### src/rtl/scariv_pkg.sv
// ----------------------------------------------------------------------------
// scariv_pkg
//   Shared types and default sizing for the dispatch credit controller.
//   - DISP_* localparams : default sizing used by scariv_disp_credit_ctrl
//   - rsrc_class_t       : resource class ordering (slot k of the packed
//                          per-class vectors)
//   - resource_cnt_t     : packed per-class counter vector
//   - brtag_cnt_t        : branch-tag pool counter
//   - disp_credit_state_t: dispatch controller state (RUN / DRAIN)
// ----------------------------------------------------------------------------
package scariv_pkg;

    localparam int DISP_NUM_RSRC  = 4;
    localparam int DISP_CREDIT_MAX = 16;
    localparam int DISP_BRTAG_MAX  = 8;
    localparam int DISP_CNT_W      = $clog2(DISP_CREDIT_MAX + 1);
    localparam int DISP_BRTAG_W    = $clog2(DISP_BRTAG_MAX + 1);
    localparam int DISP_FLUSH_LAT  = 3;

    // Order matters: class k occupies bits [k*CNT_W +: CNT_W] of every
    // per-class vector on the controller ports.
    typedef enum logic [1:0] {
        RSRC_ALU = 2'd0,
        RSRC_LSU = 2'd1,
        RSRC_BRU = 2'd2,
        RSRC_CSU = 2'd3
    } rsrc_class_t;

    typedef logic [DISP_NUM_RSRC-1:0][DISP_CNT_W-1:0] resource_cnt_t;
    typedef logic [DISP_BRTAG_W-1:0]                  brtag_cnt_t;

    typedef enum logic {
        DISP_RUN   = 1'b0,
        DISP_DRAIN = 1'b1
    } disp_credit_state_t;

endpackage

### src/rtl/scariv_credit_counter.sv
// ----------------------------------------------------------------------------
// scariv_credit_counter
//   One free-entry credit counter. Each cycle the counter takes
//   cnt - consume + return (computed one bit wider than the counter), clamps
//   results above MAX to MAX and results below zero to zero, and raises a
//   sticky error on either event. A reload forces the count back to MAX and
//   leaves the error flag untouched.
//
//   Ports:
//     i_clk, i_reset_n : clock, asynchronous active-low reset (count -> MAX)
//     i_consume        : credits taken this cycle (already gated by dispatch)
//     i_return         : credits freed this cycle (already gated by state)
//     i_reload         : restore count to MAX
//     o_cnt            : current registered credit count
//     o_err            : sticky over-return / underflow flag
// ----------------------------------------------------------------------------
module scariv_credit_counter #(
    parameter int MAX = 16,
    parameter int W   = $clog2(MAX + 1)
) (
    input  logic         i_clk,
    input  logic         i_reset_n,
    input  logic [W-1:0] i_consume,
    input  logic [W-1:0] i_return,
    input  logic         i_reload,
    output logic [W-1:0] o_cnt,
    output logic         o_err
);

    logic [W-1:0] cnt_reg;
    logic [W-1:0] cnt_next;
    logic         err_reg;
    logic         err_next;
    logic [W:0]   gained;
    logic [W:0]   result;

    always_comb begin
        gained   = {1'b0, cnt_reg} + {1'b0, i_return};
        result   = gained - {1'b0, i_consume};
        cnt_next = cnt_reg;
        err_next = err_reg;
        if (i_reload) begin
            cnt_next = W'(MAX);
        end else if (gained < {1'b0, i_consume}) begin
            // Underflow cannot happen while dispatch is gated by ready, but
            // guard it so a wrapped count never masquerades as free credit.
            cnt_next = '0;
            err_next = 1'b1;
        end else if (result > (W+1)'(MAX)) begin
            cnt_next = W'(MAX);
            err_next = 1'b1;
        end else begin
            cnt_next = result[W-1:0];
        end
    end

    always_ff @(posedge i_clk or negedge i_reset_n) begin
        if (!i_reset_n) begin
            cnt_reg <= W'(MAX);
            err_reg <= 1'b0;
        end else begin
            cnt_reg <= cnt_next;
            err_reg <= err_next;
        end
    end

    assign o_cnt = cnt_reg;
    assign o_err = err_reg;

endmodule

### src/rtl/scariv_disp_credit_ctrl.sv
// ----------------------------------------------------------------------------
// scariv_disp_credit_ctrl
//   Credit-based dispatch gate between rename/dispatch and the issue queues.
//   Keeps one free-entry counter per resource class plus a branch-tag pool and
//   accepts a dispatch group only when every class request and (if needed) a
//   branch tag fit in the registered credits. A flush blocks dispatch for a
//   fixed drain period, after which all credits are reloaded to maximum.
//
//   Ports:
//     i_clk, i_reset_n      : clock, asynchronous active-low reset
//     i_disp_valid          : dispatch group valid
//     i_disp_rsrc_cnt       : requested entries, class k at [k*CNT_W +: CNT_W]
//     i_disp_is_br_included : group needs one branch tag
//     o_disp_ready          : combinational accept (independent of valid)
//     i_ret_valid/i_ret_cnt : per-class credit return strobe / amount
//     i_brtag_ret           : one branch tag freed
//     i_flush               : pipeline flush from commit
//     o_credit              : current free credits per class
//     o_stall_cause         : [k] class k short, [NUM_RSRC] brtag short,
//                             [NUM_RSRC+1] flushing/draining
//     o_credit_err          : sticky over-return / underflow error
//     o_stall_cycles        : per stall-cause saturating 32-bit counters,
//                             present only with SCARIV_DISP_CREDIT_PERF_EN
//
//   Build option: define SCARIV_DISP_CREDIT_PERF_EN to add o_stall_cycles.
// ----------------------------------------------------------------------------
module scariv_disp_credit_ctrl
    import scariv_pkg::*;
#(
    parameter int NUM_RSRC   = DISP_NUM_RSRC,
    parameter int CREDIT_MAX = DISP_CREDIT_MAX,
    parameter int BRTAG_MAX  = DISP_BRTAG_MAX,
    parameter int CNT_W      = $clog2(CREDIT_MAX + 1),
    parameter int FLUSH_LAT  = DISP_FLUSH_LAT
) (
    input  logic                      i_clk,
    input  logic                      i_reset_n,
    input  logic                      i_disp_valid,
    input  logic [NUM_RSRC*CNT_W-1:0] i_disp_rsrc_cnt,
    input  logic                      i_disp_is_br_included,
    output logic                      o_disp_ready,
    input  logic [NUM_RSRC-1:0]       i_ret_valid,
    input  logic [NUM_RSRC*CNT_W-1:0] i_ret_cnt,
    input  logic                      i_brtag_ret,
    input  logic                      i_flush,
    output logic [NUM_RSRC*CNT_W-1:0] o_credit,
    output logic [NUM_RSRC+1:0]       o_stall_cause,
    output logic                      o_credit_err
`ifdef SCARIV_DISP_CREDIT_PERF_EN
    ,
    output logic [(NUM_RSRC+2)*32-1:0] o_stall_cycles
`endif
);

    localparam int BRTAG_W = $clog2(BRTAG_MAX + 1);
    localparam int DRAIN_W = (FLUSH_LAT > 1) ? $clog2(FLUSH_LAT) : 1;

    disp_credit_state_t state_reg;
    disp_credit_state_t state_next;
    logic [DRAIN_W-1:0] drain_cnt_reg;
    logic [DRAIN_W-1:0] drain_cnt_next;

    logic [NUM_RSRC-1:0] credit_ok;
    logic [NUM_RSRC-1:0] credit_err;
    logic [BRTAG_W-1:0]  brtag_cnt;
    logic                brtag_err;
    logic                brtag_ok;
    logic                blocked;
    logic                fire;
    logic                reload;
    logic                ret_en;

    // ------------------------------------------------------------------
    // Run/drain sequencing
    // ------------------------------------------------------------------
    always_comb begin
        state_next     = state_reg;
        drain_cnt_next = drain_cnt_reg;
        case (state_reg)
            DISP_RUN: begin
                if (i_flush) begin
                    state_next     = DISP_DRAIN;
                    drain_cnt_next = DRAIN_W'(FLUSH_LAT - 1);
                end
            end
            DISP_DRAIN: begin
                if (i_flush) begin
                    drain_cnt_next = DRAIN_W'(FLUSH_LAT - 1);
                end else if (drain_cnt_reg == '0) begin
                    state_next = DISP_RUN;
                end else begin
                    drain_cnt_next = drain_cnt_reg - 1'b1;
                end
            end
            default: begin
                state_next     = DISP_RUN;
                drain_cnt_next = '0;
            end
        endcase
    end

    always_ff @(posedge i_clk or negedge i_reset_n) begin
        if (!i_reset_n) begin
            state_reg     <= DISP_RUN;
            drain_cnt_reg <= '0;
        end else begin
            state_reg     <= state_next;
            drain_cnt_reg <= drain_cnt_next;
        end
    end

    // Reload happens on the last drain cycle so credits are full on the first
    // RUN cycle. Returns arriving while draining are superseded by the reload.
    assign reload  = (state_reg == DISP_DRAIN) && (drain_cnt_reg == '0) && !i_flush;
    assign ret_en  = (state_reg == DISP_RUN);
    assign blocked = (state_reg == DISP_DRAIN) || i_flush;

    // ------------------------------------------------------------------
    // Per-class credit counters
    // ------------------------------------------------------------------
    genvar gi;
    generate
        for (gi = 0; gi < NUM_RSRC; gi++) begin : g_class
            logic [CNT_W-1:0] req;
            logic [CNT_W-1:0] credit;

            assign req           = i_disp_rsrc_cnt[gi*CNT_W +: CNT_W];
            assign credit_ok[gi] = (credit >= req);

            scariv_credit_counter #(
                .MAX (CREDIT_MAX),
                .W   (CNT_W)
            ) u_credit (
                .i_clk     (i_clk),
                .i_reset_n (i_reset_n),
                .i_consume (fire ? req : '0),
                .i_return  ((ret_en && i_ret_valid[gi]) ? i_ret_cnt[gi*CNT_W +: CNT_W] : '0),
                .i_reload  (reload),
                .o_cnt     (credit),
                .o_err     (credit_err[gi])
            );

            assign o_credit[gi*CNT_W +: CNT_W] = credit;
        end
    endgenerate

    // Branch-tag pool: same counter with a one-tag consume/return granularity.
    scariv_credit_counter #(
        .MAX (BRTAG_MAX),
        .W   (BRTAG_W)
    ) u_brtag (
        .i_clk     (i_clk),
        .i_reset_n (i_reset_n),
        .i_consume (BRTAG_W'(fire && i_disp_is_br_included)),
        .i_return  (BRTAG_W'(ret_en && i_brtag_ret)),
        .i_reload  (reload),
        .o_cnt     (brtag_cnt),
        .o_err     (brtag_err)
    );

    assign brtag_ok = !i_disp_is_br_included || (brtag_cnt != '0);

    // Ready looks only at registered credits, so a same-cycle return can never
    // enable the dispatch it coincides with.
    assign o_disp_ready = !blocked && (&credit_ok) && brtag_ok;
    assign fire         = i_disp_valid && o_disp_ready;

    // Every cause bit is a term of ready, so the vector is zero whenever
    // ready is high.
    assign o_stall_cause = {blocked, !brtag_ok, ~credit_ok};
    assign o_credit_err  = (|credit_err) || brtag_err;

`ifdef SCARIV_DISP_CREDIT_PERF_EN
    // ------------------------------------------------------------------
    // Stall-cycle counters, one per cause bit, saturating at all-ones
    // ------------------------------------------------------------------
    generate
        for (gi = 0; gi < NUM_RSRC + 2; gi++) begin : g_perf
            logic [31:0] stall_cyc_reg;

            always_ff @(posedge i_clk or negedge i_reset_n) begin
                if (!i_reset_n) begin
                    stall_cyc_reg <= '0;
                end else if (i_disp_valid && o_stall_cause[gi] && (stall_cyc_reg != '1)) begin
                    stall_cyc_reg <= stall_cyc_reg + 32'd1;
                end
            end

            assign o_stall_cycles[gi*32 +: 32] = stall_cyc_reg;
        end
    endgenerate
`endif

endmodule

### config.mk
export PLATFORM = ihp-sg13g2
export DESIGN_NAME = scariv_disp_credit_ctrl
export DESIGN_NICKNAME = d
export VERILOG_FILES = /design/src/rtl/scariv_pkg.sv /design/src/rtl/scariv_credit_counter.sv /design/src/rtl/scariv_disp_credit_ctrl.sv
export SDC_FILE = /design/constraint.sdc
export NUM_CORES = 1
export LEC_CHECK = 0
export BUFFER_PORTS_ARGS = -buffer_cell sg13g2_buf_2
export CAP_MARGIN = 30
export CORE_MARGIN = 35
export CORE_UTILIZATION = 55
export CTS_BUF_LIST = sg13g2_buf_8
export DETAILED_ROUTE_END_ITERATION = 10
export PLACE_DENSITY_LB_ADDON = 0.15
export SLEW_MARGIN = 5
export SYNTH_ARGS = -nofsm -noshare
export SYNTH_HDL_FRONTEND = slang
export SYNTH_SLANG_ARGS = --single-unit
export TNS_END_PERCENT = 10
### constraint.sdc
create_clock -name i_clk -period 1.95 [get_ports i_clk]
set_input_delay 0.39 -clock i_clk [delete_from_list [all_inputs] [get_ports i_clk]]
set_output_delay 0.39 -clock i_clk [all_outputs]
set_load 0.05 [all_outputs]
* Word level (Yosys, flattened, before mapping)
Cells that the tools add are included.
Storage, ports and cells: latch bits 0, flip-flop bits (word level) 32, input port bits 50, bits in read-only memories 0, memory bits (writable) 0, memories 0, word-level logic and storage cells 116, output and inout port bits 28
Operators by class: shift operators 0, add/sub/neg operators 11, bitwise operators 3, multiplexer cells 41, magnitude comparators 14, multiply operators 0, equal/unequal tests 2, reduce and logical (&&, ||, !) cells 33, div/mod/pow operators 0
Operators by type and width (number):
- 5-bit two-way mux | 20
- 5-bit by 5-bit adder with 6-bit output | 4
- 6-bit by 5-bit > comparator with 1-bit output, second input constant | 4
- 6-bit by 5-bit < comparator with 1-bit output | 4
- 6-bit by 5-bit subtractor with 6-bit output | 4
- 5-bit greater-or-equal comparator | 4
- 1-bit two-way mux | 13
- 4-bit two-way mux | 3
- 2-bit AND reduction | 6
- 1-bit logical AND | 11
- 2-bit nonzero test | 5
- 2-bit two-way mux | 3
- 4-bit by 1-bit adder with 5-bit output | 1
- 5-bit by 4-bit > comparator with 1-bit output, second input constant | 1
- 5-bit by 1-bit < comparator with 1-bit output | 1
- 5-bit by 1-bit subtractor with 5-bit output | 1
- 1-bit logical NOT | 4
- 4-bit NOT | 1
- 2-bit case mux with 2 select lines | 1
- 4-bit AND reduction | 1
- 4-bit nonzero test | 1
- 4-bit OR reduction | 1
- 1-bit logical OR | 3
- 3-bit != test, second input constant | 1
- 5 further kinds | 6

* Logic depth before layout (Yosys ltp)
Gate-level depths: netlist of run 1.
word-level depth 11, mapped depth 15, depth with buffers taken out 10

* Hierarchy
From an unflattened synthesis of run 1, not the netlist that was laid out.
Unflattened totals: cell total of the unflattened synthesis 817, area, all modules 9896.6 um^2
Modules (own cells, without submodules):
- scariv_credit_counter (g_class[0].u_credit ...) | cells an instance 139, times used 4, area each 1718.0 um^2, sequential area each 293.9 um^2
- scariv_disp_credit_ctrl | cells an instance 159, times used 1, area each 1861.6 um^2, sequential area each 147.0 um^2
- scariv_credit_counter (u_brtag) | cells an instance 102, times used 1, area each 1162.9 um^2, sequential area each 244.9 um^2

* Worst setup path after synthesis of run 1
Ideal clock, no wire load.
path kind input -> register, start point in i_disp_is_br_included, end point reg g_class[0].u_credit.cnt_reg[1], stages 11, data required time 1832 ps, setup time 118 ps, setup slack -325 ps, data arrival time 2157 ps, buffers on the path 1, cells stage by stage nand2b_1 nor4_1 or2_1 nor4_2 nand3_1 buf_4 nor3_1 a22oi_1 nand4_1 a22oi_1 and3_1
Between the ends: longest elaborated chain between the ends 10, elaborated cells between the ends (all ways) 11, classes of those cells 1 x add/sub; 2 x order compare; 4 x mux; 4 x reduce/logical
RTL lines:
- from (decl) | line scariv_disp_credit_ctrl.sv:40 | input logic i_disp_is_br_included,
- 1-bit logical NOT (*) | line scariv_disp_credit_ctrl.sv:161 | assign brtag_ok = !i_disp_is_br_included || (brtag_cnt != '0);
- 1-bit logical OR (*) | line scariv_disp_credit_ctrl.sv:161
- 1-bit logical AND (*) | line scariv_disp_credit_ctrl.sv:165 | assign o_disp_ready = !blocked && (&credit_ok) && brtag_ok;
- 1-bit logical AND (*) | line scariv_disp_credit_ctrl.sv:166 | assign fire = i_disp_valid && o_disp_ready;
- 5-bit two-way mux (*) | line scariv_disp_credit_ctrl.sv:136 | .i_consume (fire ? req : '0),
- 6-bit by 5-bit subtractor with 6-bit output | line scariv_credit_counter.sv:39 | result = gained - {1'b0, i_consume};
- 6-bit by 5-bit > comparator with 1-bit output | line scariv_credit_counter.sv:49 | end else if (result > (W+1)'(MAX)) begin
- 5-bit two-way mux | line scariv_credit_counter.sv:49
- 5-bit two-way mux (*) | line scariv_credit_counter.sv:44 | end else if (gained < {1'b0, i_consume}) begin
- 5-bit two-way mux (*) | line scariv_credit_counter.sv:42 | if (i_reload) begin
- net g_class[0].u_credit.cnt_next[1] | line scariv_credit_counter.sv:31 | logic [W-1:0] cnt_next;
- to (signal assigned) | line scariv_credit_counter.sv:59 | cnt_reg <= W'(MAX);
- to (signal assigned) | line scariv_credit_counter.sv:62 | cnt_reg <= cnt_next;
- to (decl) | line scariv_credit_counter.sv:30 | logic [W-1:0] cnt_reg;
The timed path passes the listed nets; every way through them passes the cells marked *. A chain may end at the register's enable or synchronous reset.

* Worst setup path in the final report of run 1
start point in i_ret_cnt[11], end point reg g_class[2].u_credit.err_reg
Between the ends: longest elaborated chain between the ends 6, elaborated cells between the ends (all ways) 8, classes of those cells 2 x add/sub; 2 x order compare; 2 x mux; 2 x reduce/logical
RTL lines:
- from (decl) | line scariv_disp_credit_ctrl.sv:43 | input logic [NUM_RSRC*CNT_W-1:0] i_ret_cnt,
- 5-bit two-way mux (*) | line scariv_disp_credit_ctrl.sv:137 | .i_return ((ret_en && i_ret_valid[gi]) ? i_ret_cnt[gi*CNT_W +: CNT_W] : '0),
- 5-bit by 5-bit adder with 6-bit output (*) | line scariv_credit_counter.sv:38 | gained = {1'b0, cnt_reg} + {1'b0, i_return};
- 6-bit by 5-bit subtractor with 6-bit output | line scariv_credit_counter.sv:39
- 6-bit by 5-bit > comparator with 1-bit output | line scariv_credit_counter.sv:49
- 2-bit nonzero test (no source line)
- 2-bit AND reduction (no source line)
- to (signal assigned) | line scariv_credit_counter.sv:63 | err_reg <= err_next;
- to (decl) | line scariv_credit_counter.sv:32 | logic err_reg;
Mark *: on every way between the ends. The rest lies on a longest branch, timed or not.

==> results of run 1 <==
==> repair_timing <==
action / in CTS / in global routing
setup buffers: 5 / 18
gates resized for setup: 1 / 41
pin swaps: 2 / 47
setup endpoints to repair: 8 / 28
==> cell families after synthesis <==
logic type,count (synthesis),share of synthesized area
and+or+nand+nor,452,0.4322
xor gates and xnor gates,41,0.05984
AOI/OAI and AO/OA,173,0.1856
buffers and inverters,144,0.1374
DFF,32,0.1576
muxes,15,0.02736
==> how the worst min path moves through the flow <==
| stage | startpoint | end | slack [ns] | cells after the start |
|---|---|---|---|---|
| global placement | g_class[1].u_credit.o_err$_DFFE_PN0P_ | g_class[1].u_credit.o_err$_DFFE_PN0P_ | 0.28 | 2 |
| detailed placement | g_class[1].u_credit.o_err$_DFFE_PN0P_ | g_class[1].u_credit.o_err$_DFFE_PN0P_ | 0.28 | 2 |
| CTS | u_brtag.o_err$_DFFE_PN0P_ | u_brtag.o_err$_DFFE_PN0P_ | 0.29 | 1 |
| finish | g_class[1].u_credit.o_err$_DFFE_PN0P_ | g_class[1].u_credit.o_err$_DFFE_PN0P_ | 0.29 | 2 |
| global route | u_brtag.o_err$_DFFE_PN0P_ | u_brtag.o_err$_DFFE_PN0P_ | 0.31 | 1 |
| floorplan | g_class[1].u_credit.o_err$_DFFE_PN0P_ | g_class[1].u_credit.o_err$_DFFE_PN0P_ | 0.26 | 2 |
==> power breakdown <==
group / internal, mW / total (mW) / switching [mW]
clock network: 0.349 / 0.557 / 0.208
registers: 1.00 / 1.10 / 0.0972
logic: 0.825 / 1.89 / 1.07
total: 2.18 / 3.55 / 1.37
==> placed cells by master, fill, tap and decap left out, types with 15 or more instances in the layout <==
cell | Yosys | final
xor2_1 | 15 | 15
buf_8 | 10 | 18
nand4_1 | 29 | 29
xnor2_1 | 26 | 26
o21ai_1 | 51 | 51
nor2_1 | 75 | 73
nand2_1 | 80 | 77
or2_1 | 16 | 16
nor4_1 | 25 | 24
nand3_1 | 50 | 50
a221oi_1 | 26 | 26
nor3_1 | 35 | 32
dfrbpq_1 | 32 | 25
inv_1 | 48 | 55
buf_1 | 42 | 190
and3_1 | 22 | 20
and2_1 | 18 | 18
buf_2 | 21 | 110
nand2b_1 | 26 | 22
a21oi_1 | 47 | 43
nand3b_1 | 18 | 18
a22oi_1 | 25 | 25
a21o_1 | 22 | 21
mux2_1 | 15 | 15
nor2b_1 | 18 | 17
==> cell type report <==
class / instances / area (um2) / share of cell area
sequential: 32 / 1580 / 0.1323
timing repair buffer: 318 / 2720 / 0.2277
clock inverter: 7 / 38.10 / 0.003190
inverter: 51 / 283.0 / 0.02369
clock buffer: 9 / 212.3 / 0.01777
multi-input combinational: 681 / 7112 / 0.5954
==> metrics by stage <==
| step | hold slack, ns | setup TNS, ns | power [mW] | setup slack [ns] | util |
|---|---|---|---|---|---|
| finish | 0.2922 | -0.003683 | 3.551 | -0.003683 | 0.6916 |
| global route | 0.3130 | -0.6669 | 3.761 | -0.07622 | 0.6916 |
| CTS | 0.2920 | 0 | 3.455 | 0.005955 | 0.6735 |
| detailed placement | 0.2845 | -1.926 | 2.876 | -0.1462 | 0.6567 |
| global placement | 0.2777 | -0.9068 | 2.816 | -0.1209 | 0.6567 |
| floorplan | 0.2600 | 0 | 2.418 | 0.00007039 | - |
==> critical path: cells and delay by family <==
family / cells / cell delay [ns]
and+or+nand+nor: 6 / 0.76
AOI/OAI and AO/OA: 3 / 0.44
muxes: 1 / 0.22
buffers and inverters: 2 / 0.19
==> routing by layer <==
layer	vias up	GRT usage	part of all wire
Metal4	2	0.002480	0.072
Metal3	358	0.1150	0.42
Metal5	-	0	0.000078
Metal1	3521	-	-
Metal2	3197	0.1999	0.51
==> results_dict.tcl, run 1 <==
set metrics [dict create \
    drcViolationCount 0 \
    final-hold-violation-count 0 \
    syn_to_final_growth_pct 20.10 \
    fillers 955 \
    placed_area_mm2 0.01134 \
    antenna_found_initial 0 \
    ctsLongestPathBuffers 2 \
    seq_area_frac_synth 0.1576 \
    htreeDepth 3 \
    clockRootBuffer "buf_8" \
    hold_path.class "flip-flop to flip-flop" \
    setup_ws_ns -0.003683 \
    syn_area_per_cell_um2 11.61 \
    holdBufCountCts 0 \
    insertion_delay_ns 0.17 \
    cts_tree "built" \
    overflow 0 \
    n_tap_cell 0 \
    synth_seq_cells 32 \
    ys.flop_type "dfrbpq_1" \
    critPathCapture "g_class[2].u_credit.o_err$_DFFE_PN0P_" \
    finalCritPeriodShare 1.002 \
    startpoint "i_ret_cnt[11]" \
    grt_max_degree 9 \
    vias 7078 \
    cts_sinks 32 \
    maxCapViolCount 0 \
    ys_types 38 \
    die_w_um 204.5 \
    rsz0062_at_grt "yes" \
    start_kind "input pin" \
    finalCriticalPeriod_ns 1.954 \
    row_count 34 \
    powerDensity_mw_per_mm2 297.2 \
    cp_max_fo 6 \
    metal4WireLength_um 1832 \
    failed_checks "negative setup slack" \
    crit_slowest_cell "and4_2" \
    wl_metal2_um 13080 \
    synth_warnings 1 \
    end_kind "flip-flop" \
    drt_iter0_drc 694 \
    start_util 0.5758 \
    io_buffers 77 \
    place_congestion 0.5082 \
    layout-drive-gt1-share 0.1694 \
    hpwl_um 20860 \
    num_antenna_cells 0 \
    yosysTopAreaCell "dfrbpq_1" \
    max_clock_freq_mhz 511.9 \
    setup_violations 1 \
    synth_area_leaders "dfrbpq_1 (16%), nand2_1 (5.8%), nor2_1 (5.5%), o21ai_1 (4.7%), nand3_1 (4.6%)" \
    metal3_length_um 10690 \
    die_area_mm2 0.04181 \
    fin_skew_ns 0.004002 \
    rrSetupSlack_ns 0.04 \
    drv_fanout 0 \
    regToRegStartpoint "g_class[2].u_credit.o_cnt[1]$_DFF_PN0_" \
    syn_area_mm2 0.009947 \
    wirelength_um 25610 \
    synth_fp_nets 907 \
    path_cells "buf_2 -> buf_2 -> a221oi_1 -> nor4_1 -> a221oi_1 -> mux2_1 -> and2_1 -> and2_1 -> a22oi_1 -> and4_2 -> nor3_2 -> or4_1" \
    yosysMostFrequentCell "nand2_1" \
    irDropWorstVdd_v 0.005058 \
    layout.cells.non_filler 1098 \
    wire_per_inst_um 23.32 \
    dp_cells 1059 \
    ys_top_cells_by_count "nand2_1 (80), nor2_1 (75), o21ai_1 (51), nand3_1 (50), inv_1 (48)" \
    slowest_delay_ns 0.23 \
    vias_per_cell 6.446 \
    maxSlewHeadroom 0.9015 \
    drtAntennaViolNets 0 \
    grtUsageTotal 0.07706 \
    core_area_mm2 0.01727 \
    grt_pass1_vias 6549 \
    nNetsFinal 1143 \
    synthCells 857 \
    r2r_end "g_class[2].u_credit.o_err$_DFFE_PN0P_" \
    critPathRequiredTime_ns 2.00 \
    drtPass1Iterations 5 \
    clkTransAtPathRegs_ns 0.03 \
    numCtsBuffers 9 \
    grt_pass1_wl_um 39880 \
    design_area_mm2 0.01195 \
    largest_reg_flops 20 \
    p_leak_nw 389.4 \
    ios 78 \
    die_height_um 204.5 \
    tightest_slew_ns 0.2471 \
    arrival_ns 2.00 \
    ff2ff_path_depth 11 \
    slew_violations 0 \
    status "complete, but fails checks" \
    worstSetupPathType "input pin to flip-flop" \
    synth_top_area_frac 0.1576 \
]
(Power assumes the default switching activity.)
==> inputs of run 2 (changes only) <==
--- a/config.mk
+++ b/config.mk
@@ -12,6 +12,7 @@
 export CTS_BUF_LIST = sg13g2_buf_8
 export DETAILED_ROUTE_END_ITERATION = 10
 export PLACE_DENSITY_LB_ADDON = 0.15
+export REMOVE_ABC_BUFFERS = 1
 export SLEW_MARGIN = 5
 export SYNTH_ARGS = -nofsm -noshare
 export SYNTH_HDL_FRONTEND = slang
==> run 2 against run 1 <==
Against the previous run:
- the flow still finishes with violations (negative setup slack)
- clock-buffer cell count unchanged
- die area unchanged
- largest power group unchanged
- critical path depth up 1
- register-to-register slack worse by 0.03 ns
- non-clock buffer count up 26
- setup slack worse by 0.0011 ns
==> results_dict.tcl, run 2 (same netlist as run 1, synthesis figures left out) <==
set metrics [dict create \
    io_buffers 77 \
    wire_per_inst_um 23.41 \
    insertion_delay_ns 0.17 \
    slew_violations 0 \
    grt_pass1_wl_um 39620 \
    grt_pass1_vias 6444 \
    sw_frac_of_total 0.3859 \
    ctsLongestPathBuffers 2 \
    drcViolationCount 0 \
    tightest_slew_ns 0.2718 \
    rsz0062_at_grt "yes" \
    p_leak_nw 375.6 \
    final_cell_mix "buf_1 (207), buf_2 (125), nand2_1 (78)" \
    vias_per_cell 6.378 \
    end_kind "flip-flop" \
    final-hold-violation-count 0 \
    vias 7124 \
    finalCriticalPeriod_ns 1.955 \
    max_clock_freq_mhz 511.6 \
    combPwrFrac 0.552 \
    die_w_um 204.5 \
    setup_ws_ns -0.004828 \
    seqPwrFrac 0.303 \
    maxCapViolCount 0 \
    dp_cells 1074 \
    failed_checks "negative setup slack" \
    row_count 34 \
    layout.cells.non_filler 1117 \
    die_height_um 204.5 \
    cp_max_fo 7 \
    maxSlewHeadroom 0.8916 \
    drtPass1Iterations 5 \
    setup_violations 1 \
    overflow 0 \
    pre_cts_ws_ns -0.1731 \
    hpwl_um 20910 \
    antenna_found_initial 0 \
    internal-power_mw 2.210 \
    grtUsageTotal 0.07717 \
    pwr-share-clk 0.145 \
    syn_to_final_growth_pct 21.89 \
    arrival_ns 2.00 \
    switchingPower_mw 1.389 \
    layout-drive-gt1-share 0.1835 \
    drtAntennaViolNets 0 \
    drv_fanout 0 \
    clkTransAtPathRegs_ns 0.02 \
    clockRootBuffer "buf_8" \
    worstSetupPathType "input pin to flip-flop" \
    ios 78 \
    fin_skew_ns 0.002703 \
    multi_input_area_mm2 0.007180 \
    numCtsBuffers 9 \
    cts_sinks 32 \
    powerDensity_mw_per_mm2 296.9 \
    holdBufCountCts 0 \
    cts_tree "built" \
    final_common_cell "buf_1" \
    largest_reg_flops 20 \
    critPathRequiredTime_ns 2.00 \
    finalCritPeriodShare 1.002 \
    place_congestion 0.4980 \
    htreeDepth 3 \
    die_area_mm2 0.04181 \
    start_util 0.5758 \
    status "complete, but fails checks" \
    hold_path.class "flip-flop to flip-flop" \
    nNetsFinal 1169 \
    start_kind "input pin" \
    seqCellArea_mm2 0.001580 \
    n_tap_cell 0 \
    core_area_mm2 0.01727 \
    fillers 965 \
    grt_max_degree 9 \
    wirelength_um 26150 \
    num_antenna_cells 0 \
    drt_iter0_drc 751 \
    irDropWorstVdd_v 0.005764 \
]
==> run 2: cell types whose count changed in the layout (fill, tap and decap cells not counted), moves of 3 or more <==
| cell | change |
|---|---|
| nor2_1 | -3 |
| nor4_1 | -4 |
| buf_2 | +15 |
| nor3_2 | +3 |
| inv_1 | -9 |
| nor4_2 | +4 |
| buf_4 | -3 |
| buf_8 | -3 |
| nor2_2 | +3 |
| nor3_1 | -3 |
| buf_1 | +17 |
==> run 2: final timing paths <==
kind | start | endpoint | slack [ns] | cells past startpoint
hold reg to reg | g_class[1].u_credit.o_err$_DFFE_PN0P_ | g_class[1].u_credit.o_err$_DFFE_PN0P_ | 0.29 | 2
min in group asynchronous | i_reset_n | g_class[2].u_credit.o_cnt[3]$_DFF_PN0_ | 0.47 | 1
setup / recovery | i_ret_cnt[1] | g_class[0].u_credit.o_cnt[1]$_DFF_PN0_ | -0.005 | 13
setup reg to reg | state_reg$_DFF_PN0_ | g_class[1].u_credit.o_cnt[1]$_DFF_PN0_ | 0.01 | 14
hold / removal | g_class[1].u_credit.o_err$_DFFE_PN0P_ | g_class[1].u_credit.o_err$_DFFE_PN0P_ | 0.29 | 2
max in group asynchronous | i_reset_n | drain_cnt_reg[0]$_DFFE_PN0P_ | 1.15 | 2
==> run 2: layout make-up <==
cell class                 count  area share
timing repair buffer         344      0.2363
clock buffer                   9     0.01751
inverter                      51     0.02365
multi-input combinational    681      0.5922
sequential                    32      0.1304
==> run 2: repair_timing <==
item / 4_1_cts / 5_1_grt
endpoints found under the setup margin: 18 / 30
resized for setup: 2 / 58
pin swaps: 4 / 61
setup buffers: 2 / 32
hold endpoints to repair: 0 / 0
==> run 2: through the flow <==
stage          hold slack [ns]  utilization  cell area [um2]   TNS [ns]  power (mW)
2_1_floorplan           0.2600            -             8863     -11.29       2.193
3_3_place_gp            0.2779       0.6589            11380     -1.596       2.827
3_5_place_dp            0.2779       0.6589            11380     -2.610       2.894
4_1_cts                 0.2927       0.6723            11610          0       3.434
5_1_grt                 0.3035       0.7019            12120     -1.482       3.812
6_report                0.2911       0.7019            12120  -0.004828       3.599
==> run 2: metal layers <==
layer / track usage / up-vias / part of all wire / wire (um)
Metal4: 0.003617 / 4 / 0.057 / 1497
Metal2: 0.2013 / 3248 / 0.54 / 14180
Metal1: - / 3552 / - / -
Metal5: 0 / - / 0.00027 / 7
Metal3: 0.1133 / 320 / 0.40 / 10460
==> run 2: power groups by stage <==
stage | clock network, mW | logic [mW] | registers, mW
floorplan | 0 | 1.04 | 1.16
global placement | 0 | 1.74 | 1.09
detailed placement | 0 | 1.81 | 1.09
CTS | 0.528 | 1.82 | 1.09
global route | 0.557 | 2.15 | 1.10
finish | 0.522 | 1.99 | 1.09
==> run 2: worst max-delay path, cell delays in order <==
cell,delay (ns)
buf_2,0.08
or2_1,0.12
a221oi_1,0.17
buf_2,0.14
o21ai_1,0.08
a21oi_2,0.10
buf_1,0.11
mux2_1,0.24
nand3_1,0.07
mux2_1,0.11
nand4_1,0.12
a22oi_1,0.13
and3_1,0.14
==> inputs of run 3 (changes only) <==
--- a/config.mk
+++ b/config.mk
@@ -8,7 +8,7 @@
 export BUFFER_PORTS_ARGS = -buffer_cell sg13g2_buf_2
 export CAP_MARGIN = 30
 export CORE_MARGIN = 35
-export CORE_UTILIZATION = 55
+export CORE_UTILIZATION = 57
 export CTS_BUF_LIST = sg13g2_buf_8
 export DETAILED_ROUTE_END_ITERATION = 10
 export PLACE_DENSITY_LB_ADDON = 0.15
==> run 3 against run 2 <==
Against the previous run:
- the flow now finishes without violations
- cell area fell by 2.6%
- via count fell by 1.5%
- maximum frequency rose by 0.60%
- register-to-register slack gained 0.02 ns
- sequential share of layout area up 0.31 points
- hold slack worse by 0.0050 ns
- final cell count down 2.3%
- critical path type unchanged
==> results_dict.tcl, run 3 (same netlist as run 1, synthesis figures left out) <==
set metrics [dict create \
    num_antenna_cells 0 \
    drv_fanout 0 \
    hold_path.class "flip-flop to flip-flop" \
    finalCritPeriodShare 0.9965 \
    layout.cells.non_filler 1091 \
    dp_cells 1066 \
    critPathRequiredTime_ns 2.00 \
    cts_sinks 32 \
    drtPass1Iterations 5 \
    maxSlewHeadroom 0.7781 \
    switchingPower_mw 1.348 \
    final-hold-violation-count 0 \
    max_clock_freq_mhz 514.6 \
    powerDensity_mw_per_mm2 296.9 \
    n_tap_cell 0 \
    tns_ns 0 \
    status "complete, no violations" \
    wirelength_um 25510 \
    nNetsFinal 1143 \
    hold_ws_ns 0.2861 \
    final_common_cell "buf_1" \
    numCtsBuffers 9 \
    syn_to_final_growth_pct 18.75 \
    crit_slowest_cell "and4_2" \
    start_kind "input pin" \
    insertion_delay_ns 0.17 \
    largest_reg_flops 20 \
    overflow 0 \
    pwr-share-clk 0.148 \
    row_count 34 \
    slowest_delay_ns 0.21 \
    die_area_mm2 0.04084 \
    htreeDepth 3 \
    vias 7015 \
    combPwrFrac 0.544 \
    hpwl_um 20990 \
    worstSetupPathType "input pin to flip-flop" \
    metal3_length_um 10580 \
    metal4WireLength_um 1358 \
    topRoutingLayerUsed "Metal5" \
    grt_max_degree 9 \
    cpMostUsedCell "buf_2" \
    multi_input_area_mm2 0.007109 \
    wire_per_inst_um 23.39 \
    vias_per_cell 6.430 \
    io_buffers 77 \
    clkTransAtPathRegs_ns 0.02 \
    fillers 901 \
    rsz0062_at_grt "yes" \
    drt_iter0_drc 729 \
    seqCellArea_mm2 0.001577 \
    maxCapViolCount 0 \
    grt_pass1_wl_um 39970 \
    clockRootBuffer "buf_8" \
    holdBufCountCts 0 \
    drcViolationCount 0 \
    antenna_found_initial 0 \
    cts_tree "built" \
    ctsLongestPathBuffers 2 \
    die_w_um 202.1 \
    place_congestion 0.5272 \
    seqPwrFrac 0.308 \
    drtAntennaViolNets 0 \
    arrival_ns 1.99 \
    path_cells "buf_2 -> nor2b_1 -> a221oi_1 -> a221oi_1 -> buf_2 -> nor4_2 -> nand3_1 -> buf_2 -> buf_1 -> a22oi_1 -> and4_2 -> nor3_2 -> or4_1" \
    total_power_mw 3.507 \
    grtUsageTotal 0.07868 \
    cp_max_fo 5 \
    end_kind "flip-flop" \
    finalCriticalPeriod_ns 1.943 \
    start_util 0.5863 \
    internal-power_mw 2.159 \
    fin_skew_ns 0.003474 \
    p_leak_nw 382.3 \
    tightest_slew_ns 0.5565 \
    core_area_mm2 0.01696 \
    grt_pass1_vias 6542 \
    die_height_um 202.1 \
    final_cell_mix "buf_1 (199), buf_2 (106), nand2_1 (76)" \
    setup_violations 0 \
    wl_metal2_um 13560 \
    irDropWorstVdd_v 0.005911 \
    sw_frac_of_total 0.3843 \
    ios 78 \
    slew_violations 0 \
    layout-drive-gt1-share 0.1604 \
]
[run 3: path summary, 6_finish.rpt]
kind,startpoint,end,slack (ns),cells past startpoint
max,i_disp_rsrc_cnt[5],g_class[2].u_credit.o_err$_DFFE_PN0P_,0.007,13
min,g_class[0].u_credit.o_err$_DFFE_PN0P_,g_class[0].u_credit.o_err$_DFFE_PN0P_,0.29,2
max reg2reg,state_reg$_DFF_PN0_,g_class[1].u_credit.o_cnt[1]$_DFF_PN0_,0.03,12
min reg2reg,g_class[0].u_credit.o_err$_DFFE_PN0P_,g_class[0].u_credit.o_err$_DFFE_PN0P_,0.29,2
max in group asynchronous,i_reset_n,g_class[0].u_credit.o_err$_DFFE_PN0P_,1.13,2
min in group asynchronous,i_reset_n,g_class[2].u_credit.o_cnt[3]$_DFF_PN0_,0.48,1
[run 3: worst max-delay path, delay by kind of cell]
kind                   cells  cell delay [ns]
AO/OA/AOI/OAI              3             0.33
buffers and inverters      4             0.41
AND/OR/NAND/NOR            6             0.85
[run 3: power by group through the flow]
stage | clock (mW) | combinational (mW) | sequential [mW]
floorplan | 0 | 1.04 | 1.16
global placement | 0 | 1.73 | 1.08
detailed placement | 0 | 1.80 | 1.08
CTS | 0.527 | 1.83 | 1.08
global route | 0.552 | 2.07 | 1.09
finish | 0.520 | 1.91 | 1.08
[run 3: routing by layer]
metal,track usage,up-vias
Metal1,-,3510
Metal2,0.2077,3204
Metal3,0.1162,298
Metal4,0.0006293,3
Metal5,0,-
[run 3: cell type report]
class | count | area share
clock buffers | 9 | 0.01797
inverters | 51 | 0.02396
multi-input cells | 681 | 0.6018
flip-flops and latches | 32 | 0.1335
repair buffers | 318 | 0.2227
[run 3: what timing repair did]
| item | 4_1_cts | 5_1_grt |
|---|---|---|
| resized for setup | 4 | 35 |
| pin swaps | 9 | 38 |
| hold endpoints to repair | 0 | 0 |
| setup buffers | 7 | 9 |
| endpoints found under the setup margin | 8 | 29 |
[run 3: stage by stage]
stage	util	area [um2]	setup WS (ns)
6_report	0.6963	11810	0.006864
5_1_grt	0.6963	11810	-0.1190
4_1_cts	0.6847	11620	-0.0002158
3_5_place_dp	0.6680	11330	-0.1623
3_3_place_gp	0.6680	11330	-0.08638
2_1_floorplan	-	8863	-0.5944
